The PDK used here is ASAP7 with modified .lib files: the timing, capacitance and power values were changed, while the .lef, .gds and wire RC files are unchanged. All results below are for the modified .lib, and differ from what the original PDK gives.

$ cat config.mk
export PLATFORM = asap7
export DESIGN_NAME = tcp_port_demux
export DESIGN_NICKNAME = d
export VERILOG_FILES = /design/src/rtl/tcp_port_demux.sv
export SDC_FILE = /design/constraint.sdc
export NUM_CORES = 1
export LEC_CHECK = 0
export BUFFER_PORTS_ARGS = -buffer_cell BUFx4_ASAP7_75t_R
export CAP_MARGIN = 30
export CORE_MARGIN = 0.75
export CORE_UTILIZATION = 50
export CORNER = TC
export DETAILED_ROUTE_END_ITERATION = 10
export PLACE_DENSITY = 0.91
export SYNTH_ARGS = -nofsm -noshare
export SYNTH_HDL_FRONTEND = slang
export SYNTH_SLANG_ARGS = --single-unit
export TC_NLDM_LIB_FILES = /design/modified/asap7sc7p5t_AO_RVT_TT_nldm_211120.lib /design/modified/asap7sc7p5t_INVBUF_RVT_TT_nldm_220122.lib /design/modified/asap7sc7p5t_OA_RVT_TT_nldm_211120.lib /design/modified/asap7sc7p5t_SIMPLE_RVT_TT_nldm_211120.lib /design/modified/asap7sc7p5t_SEQ_RVT_TT_nldm_220123.lib
$ cat constraint.sdc
# times in ps, capacitances in fF
create_clock -name i_clk -period 390 [get_ports i_clk]
set_input_delay 0 -clock i_clk [delete_from_list [all_inputs] [get_ports i_clk]]
set_output_delay 0 -clock i_clk [all_outputs]
set_load 2 [all_outputs]
$ cat src/rtl/tcp_port_demux.sv
// tcp_port_demux: steers one TCP packet at a time to a socket stream selected
// by its destination port. Unmatched packets are drained and counted.

// One table entry: hits only when enabled and the port matches exactly.
module tcp_port_match (
    input  logic [15:0] port,
    input  logic        enable,
    input  logic [15:0] dest,
    output logic        hit
);
    assign hit = enable && (port == dest);
endmodule

module tcp_port_demux #(
    parameter int N_SOCKETS = 4,
    parameter int SW        = (N_SOCKETS > 1) ? $clog2(N_SOCKETS) : 1
) (
    input  logic                    i_clk,
    input  logic                    i_rst,
    input  logic                    s_ip_hdr_valid,
    output logic                    s_ip_hdr_ready,
    input  logic [31:0]             s_ip_source_ip,
    input  logic [15:0]             s_ip_length,
    input  logic [15:0]             i_tcp_dest,
    input  logic                    i_tcp_dest_valid,
    input  logic [7:0]              s_payload_tdata,
    input  logic                    s_payload_tvalid,
    output logic                    s_payload_tready,
    input  logic                    s_payload_tlast,
    input  logic                    s_payload_tuser,
    input  logic [16*N_SOCKETS-1:0] i_port_table,
    input  logic [N_SOCKETS-1:0]    i_port_enable,
    output logic [7:0]              m_tdata,
    output logic                    m_tlast,
    output logic                    m_tuser,
    output logic [N_SOCKETS-1:0]    m_tvalid,
    input  logic [N_SOCKETS-1:0]    m_tready,
    output logic [31:0]             m_src_ip,
    output logic [15:0]             m_length,
    output logic [SW-1:0]           m_sock_idx,
    output logic [15:0]             o_drop_count,
    output logic                    o_busy
);
    typedef enum logic [1:0] {IDLE, WAIT_DEST, FORWARD, DROP} state_t;

    state_t               state, state_nxt;
    logic [N_SOCKETS-1:0] hit;
    logic                 match_any;
    logic [SW-1:0]        match_idx;
    logic [15:0]          drop_count;
    logic                 last_fire;

    genvar k;
    generate
        for (k = 0; k < N_SOCKETS; k++) begin : g_match
            tcp_port_match u_match (
                .port   (i_port_table[16*k +: 16]),
                .enable (i_port_enable[k]),
                .dest   (i_tcp_dest),
                .hit    (hit[k])
            );
        end
    endgenerate

    // Lowest matching index wins: scan downward so lower entries overwrite.
    always_comb begin
        match_any = 1'b0;
        match_idx = '0;
        for (int i = N_SOCKETS - 1; i >= 0; i--) begin
            if (hit[i]) begin
                match_any = 1'b1;
                match_idx = SW'(i);
            end
        end
    end

    // Payload is passed straight through; only the valids are steered.
    assign m_tdata      = s_payload_tdata;
    assign m_tlast      = s_payload_tlast;
    assign m_tuser      = s_payload_tuser;
    assign o_drop_count = drop_count;
    assign o_busy       = (state != IDLE);
    assign last_fire    = s_payload_tvalid && s_payload_tready && s_payload_tlast;

    // Next-state and handshake decode.
    always_comb begin
        state_nxt        = state;
        s_ip_hdr_ready   = 1'b0;
        s_payload_tready = 1'b0;
        m_tvalid         = '0;
        unique case (state)
            IDLE: begin
                s_ip_hdr_ready = 1'b1;
                if (s_ip_hdr_valid) state_nxt = WAIT_DEST;
            end
            WAIT_DEST: begin
                if (i_tcp_dest_valid) state_nxt = match_any ? FORWARD : DROP;
            end
            FORWARD: begin
                s_payload_tready     = m_tready[m_sock_idx];
                m_tvalid[m_sock_idx] = s_payload_tvalid;
                if (last_fire) state_nxt = IDLE;
            end
            DROP: begin
                s_payload_tready = 1'b1;
                if (last_fire) state_nxt = IDLE;
            end
            default: state_nxt = IDLE;
        endcase
    end

    // State, per-packet metadata and the saturating drop counter.
    always_ff @(posedge i_clk) begin
        if (i_rst) begin
            state      <= IDLE;
            m_src_ip   <= '0;
            m_length   <= '0;
            m_sock_idx <= '0;
            drop_count <= '0;
        end else begin
            state <= state_nxt;
            if (state == IDLE && s_ip_hdr_valid) begin
                m_src_ip <= s_ip_source_ip;
                m_length <= s_ip_length;
            end
            if (state == WAIT_DEST && i_tcp_dest_valid) begin
                if (match_any)
                    m_sock_idx <= match_idx;
                else if (drop_count != 16'hFFFF)
                    drop_count <= drop_count + 16'd1;
            end
        end
    end
endmodule

$ cat asap7_excerpts/config.mk
# Excerpt of asap7/config.mk
# The design's config.mk overrides what is set with ?=.
export DONT_USE_CELLS          = *x1p*_ASAP7* *xp*_ASAP7*
export DONT_USE_CELLS          += SDF* ICG*
export MIN_ROUTING_LAYER       ?= M2
export MIN_CLK_ROUTING_LAYER   ?= M4
export MAX_ROUTING_LAYER       ?= M7
$ cat asap7_excerpts/tech.lef
# Excerpt of asap7/lef/asap7_tech_1x_201209.lef
LAYER M2
  TYPE ROUTING ;
  DIRECTION HORIZONTAL ;
  WIDTH 0.018 ;
  PITCH 0.045 0.036 ;
END M2
LAYER M3
  TYPE ROUTING ;
  DIRECTION VERTICAL ;
  PITCH 0.036 ;
  WIDTH 0.018 ;
END M3
LAYER M4
  TYPE ROUTING ;
  DIRECTION HORIZONTAL ;
  PITCH 0.048 ;
  WIDTH 0.024 ;
END M4
LAYER M5
  TYPE ROUTING ;
  DIRECTION VERTICAL ;
  PITCH 0.048 ;
  WIDTH 0.024 ;
END M5
LAYER M6
  TYPE ROUTING ;
  DIRECTION HORIZONTAL ;
  PITCH 0.064 ;
  WIDTH 0.032 ;
END M6
LAYER M7
  TYPE ROUTING ;
  DIRECTION VERTICAL ;
  PITCH 0.064 ;
  WIDTH 0.032 ;
  TYPE ROUTING ;
  DIRECTION VERTICAL ;
END M7
# Excerpt of asap7/lef/asap7sc7p5t_28_R_1x_220121a.lef
SITE asap7sc7p5t
  CLASS CORE ;
  SIZE 0.054 BY 0.270 ;
END asap7sc7p5t
$ cat asap7_excerpts/setRC.tcl
# Excerpt of asap7/setRC.tcl
# kohm/um and fF/um, for estimates until the routed wires are extracted.
set_layer_rc -layer M2 -resistance 4.62311E-02 -capacitance 1.84542E-01
set_layer_rc -layer M3 -resistance 3.63251E-02 -capacitance 1.53955E-01
set_layer_rc -layer M4 -resistance 2.03083E-02 -capacitance 1.89434E-01
set_layer_rc -layer M5 -resistance 1.93005E-02 -capacitance 1.71593E-01
set_layer_rc -layer M6 -resistance 1.18619E-02 -capacitance 1.76146E-01
set_layer_rc -layer M7 -resistance 1.25311E-02 -capacitance 1.47030E-01
set_wire_rc -signal -resistance 3.23151E-02 -capacitance 1.73323E-01
set_wire_rc -clock -resistance 5.13971E-02 -capacitance 1.44549E-01
$ cat asap7_excerpts/modified/cells.lib
/* modified .lib (not the original values) */
/* An excerpt, not the whole library; the values are the modified ones that the flow read. It holds,
   for a selection of cell families, the type with the most total area after synthesis of the first
   run. It also covers part of the worst setup path after layout of the first run. Some of that
   path's arcs have their delay table, with only the index points near the path's slews and loads.
   Of an arc's conditions, only those that set its delay on the path are kept. The other tables are
   samples, cut to their first index points. Units and nominal conditions, the same in each file,
   are given once. Other cells, attributes and tables are omitted. */
/* /design/modified/asap7sc7p5t_AO_RVT_TT_nldm_211120.lib (modified) */
library (asap7sc7p5t_AO_RVT_TT_nldm_211120) {
  delay_model : table_lookup;
  capacitive_load_unit (1,ff);
  leakage_power_unit : "1pW";
  time_unit : "1ps";
  voltage_unit : "1V";
  input_threshold_pct_fall : 50;
  input_threshold_pct_rise : 50;
  nom_voltage : 0.7;
  output_threshold_pct_fall : 50;
  output_threshold_pct_rise : 50;
  slew_lower_threshold_pct_fall : 10;
  slew_lower_threshold_pct_rise : 10;
  slew_upper_threshold_pct_fall : 90;
  slew_upper_threshold_pct_rise : 90;
  lu_table_template (delay_template_7x7_x1) {
    variable_1 : input_net_transition;
    variable_2 : total_output_net_capacitance;
  }
  cell (AO21x1_ASAP7_75t_R) {
    area : 0.08748;
    leakage_power () {
      value : 183.213;
    }
    pin (Y) {
      direction : output;
      function : "(A1 * A2) + (B)";
      max_capacitance : 46.08;
      timing () {
        related_pin : "A2";
        timing_sense : positive_unate;
        timing_type : combinational;
        cell_fall (delay_template_7x7_x1) {
          index_1 ("10, 20, 40");
          index_2 ("0.72, 1.44");
          values ( \
            "20.5241, 23.5744", \
            "23.572, 26.6139", \
            "28.5589, 31.7314" \
          );
        }
      }
    }
    pin (A1) {
      direction : input;
      capacitance : 0.772875;
    }
    pin (A2) {
      direction : input;
      capacitance : 0.792328;
    }
    pin (B) {
      direction : input;
      capacitance : 0.793324;
    }
  }
}
/* /design/modified/asap7sc7p5t_INVBUF_RVT_TT_nldm_220122.lib (modified) */
library (asap7sc7p5t_INVBUF_RVT_TT_nldm_211120) {
  lu_table_template (delay_template_7x7_x1) {
    variable_1 : input_net_transition;
    variable_2 : total_output_net_capacitance;
  }
  cell (BUFx2_ASAP7_75t_R) {
    area : 0.0729;
    leakage_power () {
      value : 215.553;
    }
    pin (Y) {
      direction : output;
      function : "A";
      max_capacitance : 92.16;
      timing () {
        related_pin : "A";
        timing_sense : positive_unate;
        timing_type : combinational;
        cell_rise (delay_template_7x7_x1) {
          index_1 ("5, 10, 20");
          index_2 ("1.44, 2.88, 5.76");
          values ( \
            "11.9974, 14.3463, 18.579", \
            "13.2567, 15.5563, 19.8666", \
            "15.5454, 17.8605, 22.0746" \
          );
        }
      }
    }
    pin (A) {
      direction : input;
      capacitance : 0.737305;
    }
  }
  cell (INVx1_ASAP7_75t_R) {
    area : 0.04374;
    leakage_power () {
      value : 86.97;
    }
    pin (Y) {
      direction : output;
      function : "!A";
      max_capacitance : 46.08;
      timing () {
        related_pin : "A";
        timing_sense : negative_unate;
        timing_type : combinational;
        cell_rise (delay_template_7x7_x1) {
          index_1 ("5, 10");
          index_2 ("0.72, 1.44, 2.88");
          values ( \
            "6.00922, 8.56189, 13.5507", \
            "7.56844, 10.1058, 15.0622" \
          );
        }
      }
    }
    pin (A) {
      direction : input;
      capacitance : 0.855501;
    }
  }
}
/* /design/modified/asap7sc7p5t_OA_RVT_TT_nldm_211120.lib (modified) */
library (asap7sc7p5t_OA_RVT_TT_nldm_211120) {
  lu_table_template (delay_template_7x7_x1) {
    variable_1 : input_net_transition;
    variable_2 : total_output_net_capacitance;
  }
  power_lut_template (power_template_7x7_x1) {
    variable_1 : input_transition_time;
    variable_2 : total_output_net_capacitance;
  }
  cell (OA211x2_ASAP7_75t_R) {
    area : 0.11664;
    leakage_power () {
      value : 185.382;
    }
    pin (Y) {
      direction : output;
      function : "(A1 * B * C) + (A2 * B * C)";
      max_capacitance : 92.16;
      timing () {
        related_pin : "B";
        timing_sense : positive_unate;
        timing_type : combinational;
        when : "(A1 * A2 * C)";
        cell_fall (delay_template_7x7_x1) {
          index_1 ("5, 10, 20, 40");
          index_2 ("1.44, 2.88, 5.76");
          values ( \
            "42.4589, 47.3099, 55.0879", \
            "44.5708, 49.4625, 57.1946", \
            "48.5643, 53.4324, 61.2169", \
            "57.7506, 62.5543, 70.4005" \
          );
        }
      }
      internal_power () {
        related_pin : "C";
        when : "(!A1 * A2 * B)";
        rise_power (power_template_7x7_x1) {
          index_1 ("5, 10");
          index_2 ("1.44, 2.88, 5.76");
          values ( \
            "0.135014, 0.139449, 0.145115", \
            "0.1336, 0.138134, 0.14419" \
          );
        }
      }
    }
    pin (A1) {
      direction : input;
      capacitance : 0.717495;
    }
    pin (A2) {
      direction : input;
      capacitance : 0.759855;
    }
    pin (B) {
      direction : input;
      capacitance : 0.578904;
    }
    pin (C) {
      direction : input;
      capacitance : 0.594547;
    }
  }
}
/* /design/modified/asap7sc7p5t_SIMPLE_RVT_TT_nldm_211120.lib (modified) */
library (asap7sc7p5t_SIMPLE_RVT_TT_nldm_211120) {
  lu_table_template (delay_template_7x7_x1) {
    variable_1 : input_net_transition;
    variable_2 : total_output_net_capacitance;
  }
  power_lut_template (power_template_7x7_x1) {
    variable_1 : input_transition_time;
    variable_2 : total_output_net_capacitance;
  }
  cell (AND4x1_ASAP7_75t_R) {
    area : 0.10206;
    leakage_power () {
      value : 101.341;
    }
    pin (Y) {
      direction : output;
      function : "(A * B * C * D)";
      max_capacitance : 46.08;
      timing () {
        related_pin : "A";
        timing_sense : positive_unate;
        timing_type : combinational;
        cell_rise (delay_template_7x7_x1) {
          index_1 ("5, 10");
          index_2 ("0.72, 1.44");
          values ( \
            "24.8312, 28.7206", \
            "25.8955, 29.8181" \
          );
        }
      }
    }
    pin (A) {
      direction : input;
      capacitance : 0.582728;
    }
    pin (B) {
      direction : input;
      capacitance : 0.541471;
    }
    pin (C) {
      direction : input;
      capacitance : 0.538318;
    }
    pin (D) {
      direction : input;
      capacitance : 0.556423;
    }
  }
  cell (NAND2x1_ASAP7_75t_R) {
    area : 0.08748;
    leakage_power () {
      value : 93.9726;
    }
    pin (Y) {
      direction : output;
      function : "(!A) + (!B)";
      max_capacitance : 46.08;
      timing () {
        related_pin : "A";
        timing_sense : negative_unate;
        timing_type : combinational;
        cell_rise (delay_template_7x7_x1) {
          index_1 ("5, 10, 20");
          index_2 ("0.72, 1.44");
          values ( \
            "12.7638, 16.4098", \
            "14.8738, 18.6394", \
            "19.3734, 23.068" \
          );
        }
      }
    }
    pin (A) {
      direction : input;
      capacitance : 0.960478;
    }
    pin (B) {
      direction : input;
      capacitance : 0.960621;
    }
  }
  cell (NOR2x1_ASAP7_75t_R) {
    area : 0.08748;
    leakage_power () {
      value : 136.224;
    }
    pin (Y) {
      direction : output;
      function : "(!A * !B)";
      max_capacitance : 46.08;
    }
    pin (A) {
      direction : input;
      capacitance : 1.22166;
    }
    pin (B) {
      direction : input;
      capacitance : 1.24096;
    }
  }
  cell (NOR2x2_ASAP7_75t_R) {
    area : 0.1458;
    pin (Y) {
      direction : output;
      function : "(!A * !B)";
      max_capacitance : 92.16;
      timing () {
        related_pin : "B";
        timing_sense : negative_unate;
        timing_type : combinational;
        cell_fall (delay_template_7x7_x1) {
          index_1 ("40, 80");
          index_2 ("1.44, 2.88");
          values ( \
            "15.7265, 20.1363", \
            "20.7633, 26.6672" \
          );
        }
      }
    }
    pin (A) {
      direction : input;
      capacitance : 2.35556;
    }
    pin (B) {
      direction : input;
      capacitance : 2.50201;
    }
  }
  cell (NOR3x2_ASAP7_75t_R) {
    area : 0.2916;
    pin (Y) {
      direction : output;
      function : "(!A * !B * !C)";
      max_capacitance : 92.16;
      timing () {
        related_pin : "C";
        timing_sense : negative_unate;
        timing_type : combinational;
        cell_rise (delay_template_7x7_x1) {
          index_1 ("10, 20, 40");
          index_2 ("5.76, 11.52, 23.04");
          values ( \
            "22.8648, 34.5274, 57.7598", \
            "25.3338, 37.0156, 60.2855", \
            "29.4068, 41.3432, 64.5742" \
          );
        }
      }
    }
    pin (A) {
      direction : input;
      capacitance : 3.24868;
    }
    pin (B) {
      direction : input;
      capacitance : 3.17705;
    }
    pin (C) {
      direction : input;
      capacitance : 2.93078;
    }
  }
  cell (OR3x1_ASAP7_75t_R) {
    area : 0.08748;
    leakage_power () {
      value : 105.702;
    }
    pin (Y) {
      direction : output;
      function : "(A) + (B) + (C)";
      max_capacitance : 46.08;
    }
    pin (A) {
      direction : input;
      capacitance : 0.887263;
    }
    pin (B) {
      direction : input;
      capacitance : 0.829593;
    }
    pin (C) {
      direction : input;
      capacitance : 0.830022;
    }
  }
  cell (OR4x2_ASAP7_75t_R) {
    area : 0.11664;
    pin (Y) {
      direction : output;
      function : "(A) + (B) + (C) + (D)";
      max_capacitance : 92.16;
      timing () {
        related_pin : "D";
        timing_sense : positive_unate;
        timing_type : combinational;
        cell_fall (delay_template_7x7_x1) {
          index_1 ("20, 40");
          index_2 ("2.88, 5.76, 11.52");
          values ( \
            "47.7435, 54.4249, 65.2118", \
            "50.7807, 57.4399, 68.2591" \
          );
        }
      }
    }
    pin (A) {
      direction : input;
      capacitance : 0.891378;
    }
    pin (B) {
      direction : input;
      capacitance : 0.827365;
    }
    pin (C) {
      direction : input;
      capacitance : 0.822486;
    }
    pin (D) {
      direction : input;
      capacitance : 0.848607;
    }
  }
  cell (OR5x1_ASAP7_75t_R) {
    area : 0.11664;
    pin (Y) {
      direction : output;
      function : "(A) + (B) + (C) + (D) + (E)";
      max_capacitance : 46.08;
      timing () {
        related_pin : "E";
        timing_sense : positive_unate;
        timing_type : combinational;
        cell_fall (delay_template_7x7_x1) {
          index_1 ("10, 20, 40, 80");
          index_2 ("0.72, 1.44, 2.88, 5.76, 11.52");
          values ( \
            "41.8771, 45.9459, 52.5032, 63.1783, 81.6394", \
            "43.5733, 47.6468, 54.1987, 64.8721, 83.3503", \
            "46.4809, 50.5667, 57.1093, 67.7813, 86.2524", \
            "50.8433, 55.0048, 61.6388, 72.409, 90.9558" \
          );
        }
      }
    }
    pin (A) {
      direction : input;
      capacitance : 0.774992;
    }
    pin (B) {
      direction : input;
      capacitance : 0.7045;
    }
    pin (C) {
      direction : input;
      capacitance : 0.702009;
    }
    pin (D) {
      direction : input;
      capacitance : 0.702954;
    }
    pin (E) {
      direction : input;
      capacitance : 0.758916;
    }
  }
  cell (XNOR2x2_ASAP7_75t_R) {
    area : 0.16038;
    leakage_power () {
      value : 245.998;
    }
    pin (Y) {
      direction : output;
      function : "(A * B) + (!A * !B)";
      max_capacitance : 92.16;
      timing () {
        related_pin : "A";
        timing_sense : positive_unate;
        timing_type : combinational;
        when : "B";
        cell_rise (delay_template_7x7_x1) {
          index_1 ("5, 10");
          index_2 ("1.44, 2.88, 5.76");
          values ( \
            "21.0035, 24.5481, 30.6354", \
            "22.1109, 25.655, 31.7435" \
          );
        }
      }
      internal_power () {
        related_pin : "B";
        when : "!A";
        rise_power (power_template_7x7_x1) {
          index_1 ("5, 10, 20");
          index_2 ("1.44, 2.88, 5.76");
          values ( \
            "0.33299, 0.33832, 0.343557", \
            "0.330298, 0.335407, 0.340452", \
            "0.326333, 0.331442, 0.336775" \
          );
        }
      }
    }
    pin (A) {
      direction : input;
      capacitance : 0.953202;
    }
    pin (B) {
      direction : input;
      capacitance : 0.921541;
    }
  }
}
/* /design/modified/asap7sc7p5t_SEQ_RVT_TT_nldm_220123.lib (modified) */
library (asap7sc7p5t_SEQ_RVT_TT_nldm_220123) {
  lu_table_template (delay_template_7x7) {
    variable_1 : input_net_transition;
    variable_2 : total_output_net_capacitance;
  }
  power_lut_template (passive_power_template_7x1) {
    variable_1 : input_transition_time;
  }
  cell (DFFHQNx1_ASAP7_75t_R) {
    area : 0.2916;
    leakage_power () {
      value : 190.682;
    }
    pin (QN) {
      direction : output;
      function : "IQN";
      max_capacitance : 46.08;
      timing () {
        related_pin : "CLK";
        timing_sense : non_unate;
        timing_type : rising_edge;
        cell_fall (delay_template_7x7) {
          index_1 ("10, 20");
          index_2 ("2.88, 5.76");
          values ( \
            "49.7601, 59.95", \
            "52.4425, 62.635" \
          );
        }
      }
    }
    pin (CLK) {
      direction : input;
      capacitance : 0.50322;
      internal_power () {
        when : "(!D * !QN)";
        fall_power (passive_power_template_7x1) {
          index_1 ("5, 10");
          values ( \
            "0.453331, 0.45062" \
          );
        }
      }
    }
    pin (D) {
      direction : input;
      capacitance : 0.592351;
    }
    ff (IQN,IQNN) {
      clocked_on : "CLK";
      next_state : "!D";
    }
  }
}
(results with the modified .lib)
Cells and area after synthesis of the first run, for the excerpt's cell types
{"cell": "DFFHQNx1", "n": 68, "total_area_um2": 19.829}
{"cell": "XNOR2x2", "n": 49, "total_area_um2": 7.859}
{"cell": "OA211x2", "n": 55, "total_area_um2": 6.415}
{"cell": "AO21x1", "n": 61, "total_area_um2": 5.336}
{"cell": "INVx1", "n": 105, "total_area_um2": 4.593}
{"cell": "BUFx2", "n": 41, "total_area_um2": 2.989}
{"cell": "AND4x1", "n": 23, "total_area_um2": 2.347}
{"cell": "NAND2x1", "n": 20, "total_area_um2": 1.750}
{"cell": "OR3x1", "n": 10, "total_area_um2": 0.875}
{"cell": "NOR2x1", "n": 9, "total_area_um2": 0.787}
{"cell": "NOR3x2", "n": 1, "total_area_um2": 0.292}
{"cell": "OR5x1", "n": 2, "total_area_um2": 0.233}
{"cell": "NOR2x2", "n": 1, "total_area_um2": 0.146}
{"cell": "OR4x2", "n": 1, "total_area_um2": 0.117}
{"cell": "other types (21)", "n": 116, "total_area_um2": 13.618}
{"cell": "total", "n": 562, "total_area_um2": 67.185}

Worst setup path after layout of the first run, arc by arc
Extracted parasitics: loads include the wires, and delays are computed at the effective capacitance, not at the whole load.
{"block": "layout_path_start", "kind": "register to register", "launch_clk_at_ps": 44.7}
{"cell": "DFFHQNx1", "pins": "CLK -> QN", "edge_in_out": "rise -> fall", "wire_delay_in_ps": 0.0, "input_slew_ps": 16.2, "load_cap_fF": 3.99, "arc_delay_ps": 55.2, "t_out_ps": 99.9}
{"cell": "OR5x1", "pins": "E -> Y", "edge_in_out": "fall -> fall", "wire_delay_in_ps": 0.2, "input_slew_ps": 35.8, "load_cap_fF": 3.05, "arc_delay_ps": 57.1, "t_out_ps": 157.2}
{"cell": "OR5x1", "pins": "E -> Y", "edge_in_out": "fall -> fall", "wire_delay_in_ps": 0.1, "input_slew_ps": 29.9, "load_cap_fF": 1.89, "arc_delay_ps": 51.1, "t_out_ps": 208.4}
{"cell": "OR4x2", "pins": "D -> Y", "edge_in_out": "fall -> fall", "wire_delay_in_ps": 0.1, "input_slew_ps": 23.0, "load_cap_fF": 8.34, "arc_delay_ps": 59.3, "t_out_ps": 267.8}
{"cell": "NOR3x2", "pins": "C -> Y", "edge_in_out": "fall -> rise", "wire_delay_in_ps": 0.9, "input_slew_ps": 39.2, "load_cap_fF": 10.94, "arc_delay_ps": 39.3, "t_out_ps": 308.1}
{"cell": "NOR2x2", "pins": "B -> Y", "edge_in_out": "rise -> fall", "wire_delay_in_ps": 1.4, "input_slew_ps": 68.5, "load_cap_fF": 1.75, "arc_delay_ps": 20.5, "t_out_ps": 329.9}
{"cell": "AO21x1", "pins": "A2 -> Y", "edge_in_out": "fall -> fall", "wire_delay_in_ps": 0.1, "input_slew_ps": 21.4, "load_cap_fF": 0.62, "arc_delay_ps": 23.5, "t_out_ps": 353.6}
{"cell": "OA211x2", "pins": "B -> Y", "edge_in_out": "fall -> fall", "wire_delay_in_ps": 0.0, "input_slew_ps": 10.0, "load_cap_fF": 0.64, "arc_delay_ps": 41.9, "t_out_ps": 395.4}
{"block": "layout_path_end", "arrival_ps": 395.5, "t_required_ps": 428.2, "setup_slack_ps": 32.7}

(results with the modified .lib)
==> results.md, run 1 <==
- Slew of the pin with the lowest slew margin: 235 ps
- Highest ir drop seen on vdd: 3.13 mV
- Die ar.: 171 um2
- Critical path launch point type: flop
- GR Overflow Total: 0
- Critical path buffer and inverter count: 0
- Final clock period utilization by the worst path: 91.6%
- Final number of setup-violating endpoints: 0
- Register bit total from synthesis: 68
- RD Place Congestion: 0.595
- Number of buffers inserted during clock tree synthesis: 9
- Placed wire-length estimate: 1.46 mm
- Horiz. Die Dim: 13.1 um
- Pre-CTS setup slack: 31.2 ps
- Number of global-route vias before repair: 6366
- Synth async-reset ratio: 0%
- Share of the core filled with cells in the final layout: 72.2%
- Number of gates resized after CTS: 0
- Dominant synthesized flop cell: DFFHQNx1_ASAP7_75t_R
- Worst setup skew after layout: 2.89 ps
- Slowest cell on the critical path: OR4x2_ASAP7_75t_R
- Kind of end point of the critical path: flop
- Max transition margin: 26.5%
- WL final: 1.97 mm
- Number of diodes: 0
- Total power divided by cell area: 5710 nW/um2
- Starting density of the core: 51.3%
- Synthesized netlist cell count: 562
- # clock sinks: 68
- Clk Tree Root Cell: BUFx4_ASAP7_75t_R
- Filler cell count in the final layout: 564
- Nets in the synthesized netlist: 713
- Core Region: 131 um2
- Number of placed instances, taps included: 824
- Cell taking the most area after synthesis: DFFHQNx1_ASAP7_75t_R
- Slack of the critical path: 32.7 ps
- M3 track demand over resource: 29.1%
- Area growth from synthesis to final layout: 40.9%
- Number of warnings issued by yosys: 1
- Mean instance size in the synthesized netlist: 0.120 um2
- Leak: 117 nW
- Cell types with the largest area share after synthesis: DFFHQNx1_ASAP7_75t_R 30%, XNOR2x2_ASAP7_75t_R 12%, OA211x2_ASAP7_75t_R 9.5%, AO21x1_ASAP7_75t_R 7.9%, INVx1_ASAP7_75t_R 6.8%
- Area taken by flip-flops and latches: 19.8 um2
- Cell area after layout: 94.6 um2
- Post-synthesis instance area: 67.2 um2
- Placement Cell Area: 89.0 um2
- Final critical path time including I/O delays and setup: 357 ps
- Vert. Die Dim: 13.1 um
- Most frequent cells in the layout: 224 x BUFx4_ASAP7_75t_R, 104 x INVx1_ASAP7_75t_R, 68 x DFFHQNx1_ASAP7_75t_R, 61 x AO21x1_ASAP7_75t_R, 55 x OA211x2_ASAP7_75t_R
- Fraction of post-synthesis cell area in the top cell type by area: 29.5%
- Outcome: finished clean
- Routed len/inst: 2.21 um
- Seq/Total Area, Yosys: 29.5%
- # port buffers: 215
- M2 layer usage reported by global route: 28.9%
- Count of buffers added by post-CTS timing repair for setup: 0
- Worst Path Arrival: 396 ps
- Endpoint required time on the critical path: 428 ps
- H-tree lvl count: 3
- Worst-path fanout max: 8
- Final hold violation count: 0
- Final antenna-violating net count: 0
- Distinct cell type count after synthesis: 35
- M4 track demand over resource: 4.65%
- Type of the most critical hold path: in2out
- Worst skew pair latency: 45 ps
- Maximum number of pins on one net before global-route repair: 64
- Number of buffers on the longest clock path: 2
- Standard-cell row count: 42
- Gate family responsible for the most delay along the worst path: simple AND/OR/NAND/NOR gates
- Number of optimization iterations in the first detailed-route pass: 4
- Via Count: 6529
- Max-capacitance violation count: 0
- Layout net count: 953
- Clock tree from TritonCTS: done
- Iter 0 DRT Violations: 181
- Upper clock frequency limit: 2800 MHz
- I/O pin count: 234
- Critical path cell sequence: OR5x1 -> OR5x1 -> OR4x2 -> NOR3x2 -> NOR2x2 -> AO21x1 -> OA211x2
- Total routing resource utilization after global routing: 14.0%
- Share of final-layout standard cells stronger than drive strength 1: 53.9%
- Class of the most critical setup path: reg2reg
- Most common cell after layout, fill and taps aside: BUFx4_ASAP7_75t_R
- Clock edge transition at the registers on the reported setup and hold paths: 16 ps
- Critical path's most frequent cell: OR5x1_ASAP7_75t_R
- Count of placed standard cells in the final layout, fillers left out: 891
- Via density per instance: 7.33
- Setup_tns: 0 ps
- Global-route wire length before repair: 3.02 mm
- DRC viols: 0
- Biggest cell delay along the critical path: 59 ps
- Setup repair after global routing missed its margin: no
- Final-report max-slew violation count: 0
- Most Crowded Layer GR: M3
- Area of the multi-input gates: 39.8 um2
==> per-stage QoR <==
stage,hold WS (ps),total power (W)
floorplan,11.7,0.000306
global placement,0.0412,0.000374
detailed placement,0.0412,0.000377
CTS,0.0412,0.000537
global route,0.0468,0.000555
finish,0.0411,0.000541
==> flip-flops by register name (all words and copies together), names as in the netlist <==
| signal | cells |
|---|---|
| state | 2 |
| m_src_ip | 32 |
| m_length | 16 |
| o_drop_count | 16 |
| m_sock_idx | 2 |
==> cell families (layout without fill, tap and decap cells) <==
logic type                count (synthesis)  in the layout  synth area share [%]
AOI/OAI and AO/OA                       173            173                  29.0
DFF                                      68             68                  29.5
buffers and inverters                   146            391                  11.3
and+or+nand+nor                         125            125                  18.3
xor gates and xnor gates                 50             50                  11.9
==> area by class of cell <==
class                   count  share of cell area (%)
repair buffers            270                    27.5
clock buffers              14                    1.93
inverters                 105                    4.87
clock inverters             2                   0.154
flip-flops and latches     68                    21.0
multi-input cells         348                    42.0
well taps                  84                    2.59
==> repair_timing <==
action / 4_1_cts / 5_1_grt
endpoints found under the hold margin: 54 / 0
hold buffers: 51 / 0
endpoints found under the setup margin: 0 / 0
==> cells in the mapped netlist (2+ instances only) <==
cell type,n
AO22x1_ASAP7_75t_R,3
DFFHQNx1_ASAP7_75t_R,68
AND3x1_ASAP7_75t_R,20
BUFx2_ASAP7_75t_R,41
AND5x1_ASAP7_75t_R,14
AO21x1_ASAP7_75t_R,61
AOI22x1_ASAP7_75t_R,17
NOR3x1_ASAP7_75t_R,2
OR5x1_ASAP7_75t_R,2
OA22x2_ASAP7_75t_R,6
AND2x2_ASAP7_75t_R,10
OA211x2_ASAP7_75t_R,55
OA222x2_ASAP7_75t_R,3
OR3x1_ASAP7_75t_R,10
AND4x1_ASAP7_75t_R,23
OR4x1_ASAP7_75t_R,6
AOI211x1_ASAP7_75t_R,2
OAI21x1_ASAP7_75t_R,3
INVx1_ASAP7_75t_R,105
OR2x2_ASAP7_75t_R,5
NOR2x1_ASAP7_75t_R,9
XNOR2x2_ASAP7_75t_R,49
OA21x2_ASAP7_75t_R,13
AOI21x1_ASAP7_75t_R,5
NAND2x1_ASAP7_75t_R,20
==> routing by layer <==
layer	part of all wire, %	vias up	wire length, um
M7	0	-	0
M6	0.051	0	1
M5	5.8	10	115
M4	13	135	259
M3	48	601	953
M2	32	3344	638
M1	-	2439	-
==> path summary, 6_finish.rpt <==
path                                       from                       endpoint  slack [ps]  cells after the start
setup / recovery   o_drop_count[4]$_SDFFE_PP0P_  o_drop_count[13]$_SDFFE_PP0P_          33                      7
hold / removal               s_payload_tdata[1]                     m_tdata[1]        0.04                      0
setup reg to reg   o_drop_count[4]$_SDFFE_PP0P_  o_drop_count[13]$_SDFFE_PP0P_          33                      7
hold reg to reg   o_drop_count[12]$_SDFFE_PP0P_  o_drop_count[12]$_SDFFE_PP0P_          57                      1
==> power breakdown <==
part	internal [W]	switching (W)	total [W]	leakage [nW]
clock	0.0000727	0.0000841	0.000157	3.98
sequential	0.000179	0.00000661	0.000185	12.7
combinational	0.0000932	0.000105	0.000199	100
Note: power is estimated with default switching activity, not from simulation.
==> inputs of run 2 (changes only) <==
- BUFFER_PORTS_ARGS: -buffer_cell BUFx4_ASAP7_75t_R -> -buffer_cell BUFx2_ASAP7_75t_R
(results with the modified .lib)
==> run 2 against run 1 <==
- final area shrank 7.0%
- total power decreased by 7.2%
- non-clock buffer count unchanged
- worst setup slack worse by 11 ps
- wire length is 1.7% lower
- first-iteration DRC count is 3.9% higher
- clock power decreased by 13%
- worst hold slack stayed put
- sequential cell count stayed put
- largest power group is now sequential cells
==> results.md, run 2 (synthesized netlist as in run 1, its figures left out) <==
- Outcome: finished clean (unchanged)
- Clock network fraction of total power: 27.3% (was 29.0%)
- # clock sinks: 68 (unchanged)
- Core Region: 131 um2 (unchanged)
- RD Place Congestion: 0.591 (was 0.595)
- Class of the most critical setup path: reg2reg (unchanged)
- Area growth from synthesis to final layout: 30.9% (was 40.9%)
- Number of buffers on the longest clock path: 2 (unchanged)
- Worst Path Arrival: 407 ps (was 396 ps)
- Max reg flops: 32 (unchanged)
- H-tree lvl count: 3 (unchanged)
- DRC viols: 0 (unchanged)
- Upper clock frequency limit: 2710 MHz (was 2800 MHz)
- Biggest cell delay along the critical path: 61 ps (was 59 ps)
- Number of diodes: 0 (unchanged)
- Clk Tree Root Cell: BUFx4_ASAP7_75t_R (unchanged)
- Maximum number of pins on one net before global-route repair: 64 (unchanged)
- Share of final-layout standard cells stronger than drive strength 1: 53.9% (unchanged)
- Final critical path time including I/O delays and setup: 368 ps (was 357 ps)
- Slew of the pin with the lowest slew margin: 224 ps (was 235 ps)
- Max transition margin: 30.1% (was 26.5%)
- Routed len/inst: 2.17 um (was 2.21 um)
- Most frequent cells in the layout: 266 x BUFx2_ASAP7_75t_R, 104 x INVx1_ASAP7_75t_R, 68 x DFFHQNx1_ASAP7_75t_R, 61 x AO21x1_ASAP7_75t_R, 55 x OA211x2_ASAP7_75t_R (was 224 x BUFx4_ASAP7_75t_R, 104 x INVx1_ASAP7_75t_R, 68 x DFFHQNx1_ASAP7_75t_R, 61 x AO21x1_ASAP7_75t_R, 55 x OA211x2_ASAP7_75t_R)
- Iter 0 DRT Violations: 188 (was 181)
- Setup_tns: 0 ps (unchanged)
- I/O pin count: 234 (unchanged)
- Filler cell count in the final layout: 586 (was 564)
- Final number of setup-violating endpoints: 0 (unchanged)
- Clock tree from TritonCTS: done (unchanged)
- Highest ir drop seen on vdd: 2.71 mV (was 3.13 mV)
- Die ar.: 171 um2 (unchanged)
- Number of buffers inserted during clock tree synthesis: 9 (unchanged)
- Worst setup skew after layout: 3.31 ps (was 2.89 ps)
- Share of the core filled with cells in the final layout: 67.1% (was 72.2%)
- Setup repair after global routing missed its margin: no (unchanged)
- Horiz. Die Dim: 13.1 um (unchanged)
- # port buffers: 215 (unchanged)
- Type of the most critical hold path: in2out (unchanged)
- Critical path launch point type: flop (unchanged)
- Clock edge transition at the registers on the reported setup and hold paths: 18 ps (was 16 ps)
- Vert. Die Dim: 13.1 um (unchanged)
- Number of optimization iterations in the first detailed-route pass: 4 (unchanged)
- Max-capacitance violation count: 0 (unchanged)
- WL final: 1.93 mm (was 1.97 mm)
- Starting density of the core: 51.3% (unchanged)
- Quantity of hold-fixing buffers added after cts: 50 (was 51)
- Final clock period utilization by the worst path: 94.4% (was 91.6%)
- Standard-cell row count: 42 (unchanged)
- Sequential share of power: 36.9% (was 34.3%)
- Share of total power consumed by net switching: 40.5% (was 36.3%)
- Register-to-Register Setup Slack: 22 ps (was 33 ps)
- Slowest cell on the critical path: OR4x2_ASAP7_75t_R (unchanged)
- Comb power frac: 35.8% (was 36.7%)
- Global-route wire length before repair: 2.97 mm (was 3.02 mm)
- Via density per instance: 7.30 (was 7.33)
- Critical path's most frequent cell: OR5x1_ASAP7_75t_R (unchanged)
- Number of gates resized after CTS: 0 (unchanged)
- Leak: 95.1 nW (was 117 nW)
- Kind of end point of the critical path: flop (unchanged)
- GR Overflow Total: 0 (unchanged)
- Count of placed standard cells in the final layout, fillers left out: 891 (unchanged)
- Layout net count: 953 (unchanged)
- Endpoint required time on the critical path: 429 ps (was 428 ps)
- Critical path cell sequence: OR5x1 -> OR5x1 -> OR4x2 -> NOR3x2 -> NOR2x2 -> AO21x1 -> OA211x2 (unchanged)
- Most common cell after layout, fill and taps aside: BUFx2_ASAP7_75t_R (was BUFx4_ASAP7_75t_R)
- Placement Cell Area: 82.7 um2 (was 89.0 um2)
- Worst-path fanout max: 8 (unchanged)
- Cell area after layout: 88.0 um2 (was 94.6 um2)
- Count of buffers added by post-CTS timing repair for setup: 0 (unchanged)
- Worst skew pair latency: 45 ps (about the same)
- Number of global-route vias before repair: 6253 (was 6366)
- Total routing resource utilization after global routing: 13.6% (was 14.0%)
- Net switching power figure: 0.000203 W (was 0.000196 W)
- Placed wire-length estimate: 1.43 mm (was 1.46 mm)
- Final hold violation count: 0 (unchanged)
- Final antenna-violating net count: 0 (unchanged)
- Number of placed instances, taps included: 824 (unchanged)
- Via Count: 6507 (was 6529)
- Final-report max-slew violation count: 0 (unchanged)
- Total power divided by cell area: 5700 nW/um2 (was 5710 nW/um2)
- Cell-internal power: 0.000298 W (was 0.000345 W)
- Register name with the most flops: m_src_ip (unchanged)
run 2: final timing paths:
| kind | end | start | cells past startpoint |
|---|---|---|---|
| hold reg to reg | o_drop_count[12]$_SDFFE_PP0P_ | o_drop_count[12]$_SDFFE_PP0P_ | 1 |
| setup reg to reg | o_drop_count[13]$_SDFFE_PP0P_ | o_drop_count[4]$_SDFFE_PP0P_ | 7 |
| setup / recovery | o_drop_count[13]$_SDFFE_PP0P_ | o_drop_count[4]$_SDFFE_PP0P_ | 7 |
| hold / removal | m_tdata[1] | s_payload_tdata[1] | 0 |
run 2: layer usage:
metal | GRT usage [%] | part of all wire [%] | vias to the layer above | routed length (um)
M6 | 0.194 | 0.052 | 0 | 1
M3 | 28.6 | 49 | 616 | 941
M4 | 4.34 | 14 | 145 | 273
M1 | - | - | 2439 | -
M5 | 4.77 | 5.8 | 10 | 112
M7 | 0 | 0 | - | 0
M2 | 28.5 | 31 | 3297 | 604
run 2: cell type report:
cell class | count | area (um2) | share of cell area, %
repair buffers | 270 | 19.7 | 22.4
clock inverters | 5 | 0.423 | 0.481
clock buffers | 11 | 1.15 | 1.31
multi-input cells | 348 | 39.8 | 45.2
well taps | 84 | 2.45 | 2.78
flip-flops and latches | 68 | 19.8 | 22.5
inverters | 105 | 4.61 | 5.24
run 2: metrics by stage:
step	power, W	hold slack, ps	worst slack, ps
finish	0.000502	0.0411	21.7
global route	0.000516	0.0468	15.0
CTS	0.000499	0.0412	24.8
detailed placement	0.000358	0.0412	21.7
global placement	0.000355	0.0412	24.8
floorplan	0.000306	11.7	35.5
run 2: power by group through the flow:
stage | clock network (W) | registers (W) | logic (W)
6_report | 0.000137 | 0.000185 | 0.000180
5_1_grt | 0.000143 | 0.000185 | 0.000187
4_1_cts | 0.000138 | 0.000185 | 0.000177
3_5_place_dp | 0 | 0.000190 | 0.000168
3_3_place_gp | 0 | 0.000190 | 0.000165
2_1_floorplan | 0 | 0.000190 | 0.000116
run 2: worst max-delay path, delay by kind of cell, from the launching register on:
kind             cells  cell delay [ps]
flip-flops           1               55
AND/OR/NAND/NOR      5              238
AO/OA/AOI/OAI        2               66
==> inputs of run 3 (changes only) <==
- clock period: 390 -> 410 ps (I/O delays scaled with it)
(results with the modified .lib)
==> run 3 against run 2 <==
- first-iteration DRC count decreased by 20%
- sequential share of layout area fell by 0.12 points
- clock-buffer cell count is 3 higher
- register-to-register slack improved by 16 ps
- core utilization increased by 0.36 points
- critical path depth did not move
- largest cell class unchanged
==> results.md, run 3 (synthesized netlist as in run 1, its figures left out) <==
- I/O pin count: 234 (unchanged)
- Clk Tree Root Cell: BUFx4_ASAP7_75t_R (unchanged)
- Final clock period utilization by the worst path: 90.7% (was 94.4%)
- Slew of the pin with the lowest slew margin: 229 ps (was 224 ps)
- Upper clock frequency limit: 2690 MHz (was 2710 MHz)
- Comb power frac: 34.5% (was 35.8%)
- Critical path launch point type: flop (unchanged)
- Critical path cell sequence: OR5x1 -> OR5x1 -> OR4x2 -> OR3x2 -> AND5x1 -> NAND2x1 -> AND3x1 (was OR5x1 -> OR5x1 -> OR4x2 -> NOR3x2 -> NOR2x2 -> AO21x1 -> OA211x2)
- Kind of end point of the critical path: flop (unchanged)
- Vert. Die Dim: 13.1 um (unchanged)
- Worst Path Arrival: 408 ps (was 407 ps)
- Quantity of hold-fixing buffers added after cts: 50 (unchanged)
- Area growth from synthesis to final layout: 31.6% (was 30.9%)
- Clock network fraction of total power: 29.9% (was 27.3%)
- Maximum number of pins on one net before global-route repair: 64 (unchanged)
- Most frequent cells in the layout: 267 x BUFx2_ASAP7_75t_R, 104 x INVx1_ASAP7_75t_R, 68 x DFFHQNx1_ASAP7_75t_R, 61 x AO21x1_ASAP7_75t_R, 55 x OA211x2_ASAP7_75t_R (was 266 x BUFx2_ASAP7_75t_R, 104 x INVx1_ASAP7_75t_R, 68 x DFFHQNx1_ASAP7_75t_R, 61 x AO21x1_ASAP7_75t_R, 55 x OA211x2_ASAP7_75t_R)
- Number of global-route vias before repair: 6380 (was 6253)
- H-tree lvl count: 3 (unchanged)
- Count of placed standard cells in the final layout, fillers left out: 892 (was 891)
- Starting density of the core: 51.3% (unchanged)
- Setup repair after global routing missed its margin: no (unchanged)
- Total power divided by cell area: 5600 nW/um2 (was 5700 nW/um2)
- Clock tree from TritonCTS: done (unchanged)
- Gate family responsible for the most delay along the worst path: simple AND/OR/NAND/NOR gates (unchanged)
- Final-report max-slew violation count: 0 (unchanged)
- Clock edge transition at the registers on the reported setup and hold paths: 17 ps (was 18 ps)
- Most common cell after layout, fill and taps aside: BUFx2_ASAP7_75t_R (unchanged)
- Sequential share of power: 35.6% (was 36.9%)
- Critical path's most frequent cell: OR5x1_ASAP7_75t_R (unchanged)
- Max-capacitance violation count: 0 (unchanged)
- RD Place Congestion: 0.592 (was 0.591)
- Horiz. Die Dim: 13.1 um (unchanged)
- DRC viols: 0 (unchanged)
- Count of buffers added by post-CTS timing repair for setup: 0 (unchanged)
- Share of total power consumed by net switching: 37.3% (was 40.5%)
- Iter 0 DRT Violations: 150 (was 188)
- Final critical path time including I/O delays and setup: 372 ps (was 368 ps)
- # port buffers: 215 (unchanged)
- Cell-internal power: 0.000310 W (was 0.000298 W)
- Number of gates resized after CTS: 0 (unchanged)
- Final antenna-violating net count: 0 (unchanged)
- Worst setup skew after layout: 3.11 ps (was 3.31 ps)
- Via Count: 6496 (was 6507)
- Max reg flops: 32 (unchanged)
- Total routing resource utilization after global routing: 13.5% (was 13.6%)
- Final number of setup-violating endpoints: 0 (unchanged)
- Worst skew pair latency: 45 ps (about the same)
- Register name with the most flops: m_src_ip (unchanged)
- Type of the most critical hold path: in2out (unchanged)
- WL final: 1.91 mm (was 1.93 mm)
- Core Region: 131 um2 (unchanged)
- Placed wire-length estimate: 1.42 mm (was 1.43 mm)
- Number of buffers on the longest clock path: 2 (unchanged)
- Biggest cell delay along the critical path: 62 ps (was 61 ps)
- Endpoint required time on the critical path: 446 ps (was 429 ps)
- # clock sinks: 68 (unchanged)
- Class of the most critical setup path: reg2reg (unchanged)
- GR Overflow Total: 0 (unchanged)
- Max transition margin: 28.3% (was 30.1%)
- Standard-cell row count: 42 (unchanged)
- Number of diodes: 0 (unchanged)
- Via density per instance: 7.28 (was 7.30)
- Highest ir drop seen on vdd: 2.45 mV (was 2.71 mV)
- Slowest cell on the critical path: OR4x2_ASAP7_75t_R (unchanged)
- Worst-path fanout max: 7 (was 8)
- Share of final-layout standard cells stronger than drive strength 1: 54.0% (was 53.9%)
- Routed len/inst: 2.14 um (was 2.17 um)
- Number of buffers inserted during clock tree synthesis: 9 (unchanged)
- Leak: 96.2 nW (was 95.1 nW)
- Global-route wire length before repair: 2.95 mm (was 2.97 mm)
- Number of placed instances, taps included: 824 (unchanged)
- Setup_tns: 0 ps (unchanged)
- Layout net count: 954 (was 953)
- Net switching power figure: 0.000185 W (was 0.000203 W)
- Final hold violation count: 0 (unchanged)
- Critical path buffer and inverter count: 0 (unchanged)
- Number of optimization iterations in the first detailed-route pass: 4 (unchanged)
- Die ar.: 171 um2 (unchanged)
- Outcome: finished clean (unchanged)
run 3: cell count changes in the layout (fill, tap and decap cells not counted):
cell and delta:
INVx4_ASAP7_75t_R -2, BUFx2_ASAP7_75t_R +1, BUFx24_ASAP7_75t_R +1, BUFx4f_ASAP7_75t_R +1, BUFx5_ASAP7_75t_R +1, INVx5_ASAP7_75t_R -1
run 3: final cells by class:
type                    instances  area [um2]
clock inverters                 2       0.146
repair buffers                271        19.8
inverters                     105        4.61
flip-flops and latches         68        19.8
well taps                      84        2.45
clock buffers                  14        1.82
multi-input cells             348        39.8
fillers                       584        42.6
run 3: worst paths after layout:
kind / startpoint / end / slack [ps] / cells past startpoint
setup / recovery: o_drop_count[4]$_SDFFE_PP0P_ / o_drop_count[3]$_SDFFE_PP0P_ / 38 / 7
hold / removal: s_payload_tdata[1] / m_tdata[1] / 0.04 / 0
hold reg to reg: o_drop_count[12]$_SDFFE_PP0P_ / o_drop_count[12]$_SDFFE_PP0P_ / 59 / 1
setup reg to reg: o_drop_count[4]$_SDFFE_PP0P_ / o_drop_count[3]$_SDFFE_PP0P_ / 38 / 7
run 3: per-stage QoR:
step / power [W] / utilization, % / setup WS, ps / hold slack (ps) / cell area (um2)
after global routing: 0.000509 / 67.5 / 30.7 / 0.0468 / 88.4
after detailed placement: 0.000340 / 63.1 / 37.3 / 0.0412 / 82.7
after CTS: 0.000492 / 67.4 / 40.3 / 0.0412 / 88.3
after floorplan: 0.000291 / - / 55.5 / 11.7 / 67.2
after global placement: 0.000338 / 63.1 / 43.7 / 0.0412 / 82.7
final: 0.000495 / 67.5 / 38.1 / 0.0411 / 88.4
run 3: routing by layer:
metal,vias to the layer above,wire length (um),GRT usage (%)
M7,-,0,0
M6,0,1,0.194
M5,10,108,4.87
M4,136,281,4.65
M3,635,941,29.0
M2,3274,580,27.1
M1,2441,-,-
run 3: power groups by stage:
stage / sequential (W) / clock, W / combinational (W)
5_1_grt: 0.000176 / 0.000155 / 0.000178
2_1_floorplan: 0.000180 / 0 / 0.000110
6_report: 0.000176 / 0.000148 / 0.000171
3_5_place_dp: 0.000181 / 0 / 0.000159
4_1_cts: 0.000176 / 0.000149 / 0.000168
3_3_place_gp: 0.000181 / 0 / 0.000157
run 3: worst reg2reg max path: stages (launching register included):
cell and delay, ps:
DFFHQNx1_ASAP7_75t_R 54, OR5x1_ASAP7_75t_R 57, OR5x1_ASAP7_75t_R 61, OR4x2_ASAP7_75t_R 62, OR3x2_ASAP7_75t_R 46, AND5x1_ASAP7_75t_R 34, NAND2x1_ASAP7_75t_R 19, AND3x1_ASAP7_75t_R 29
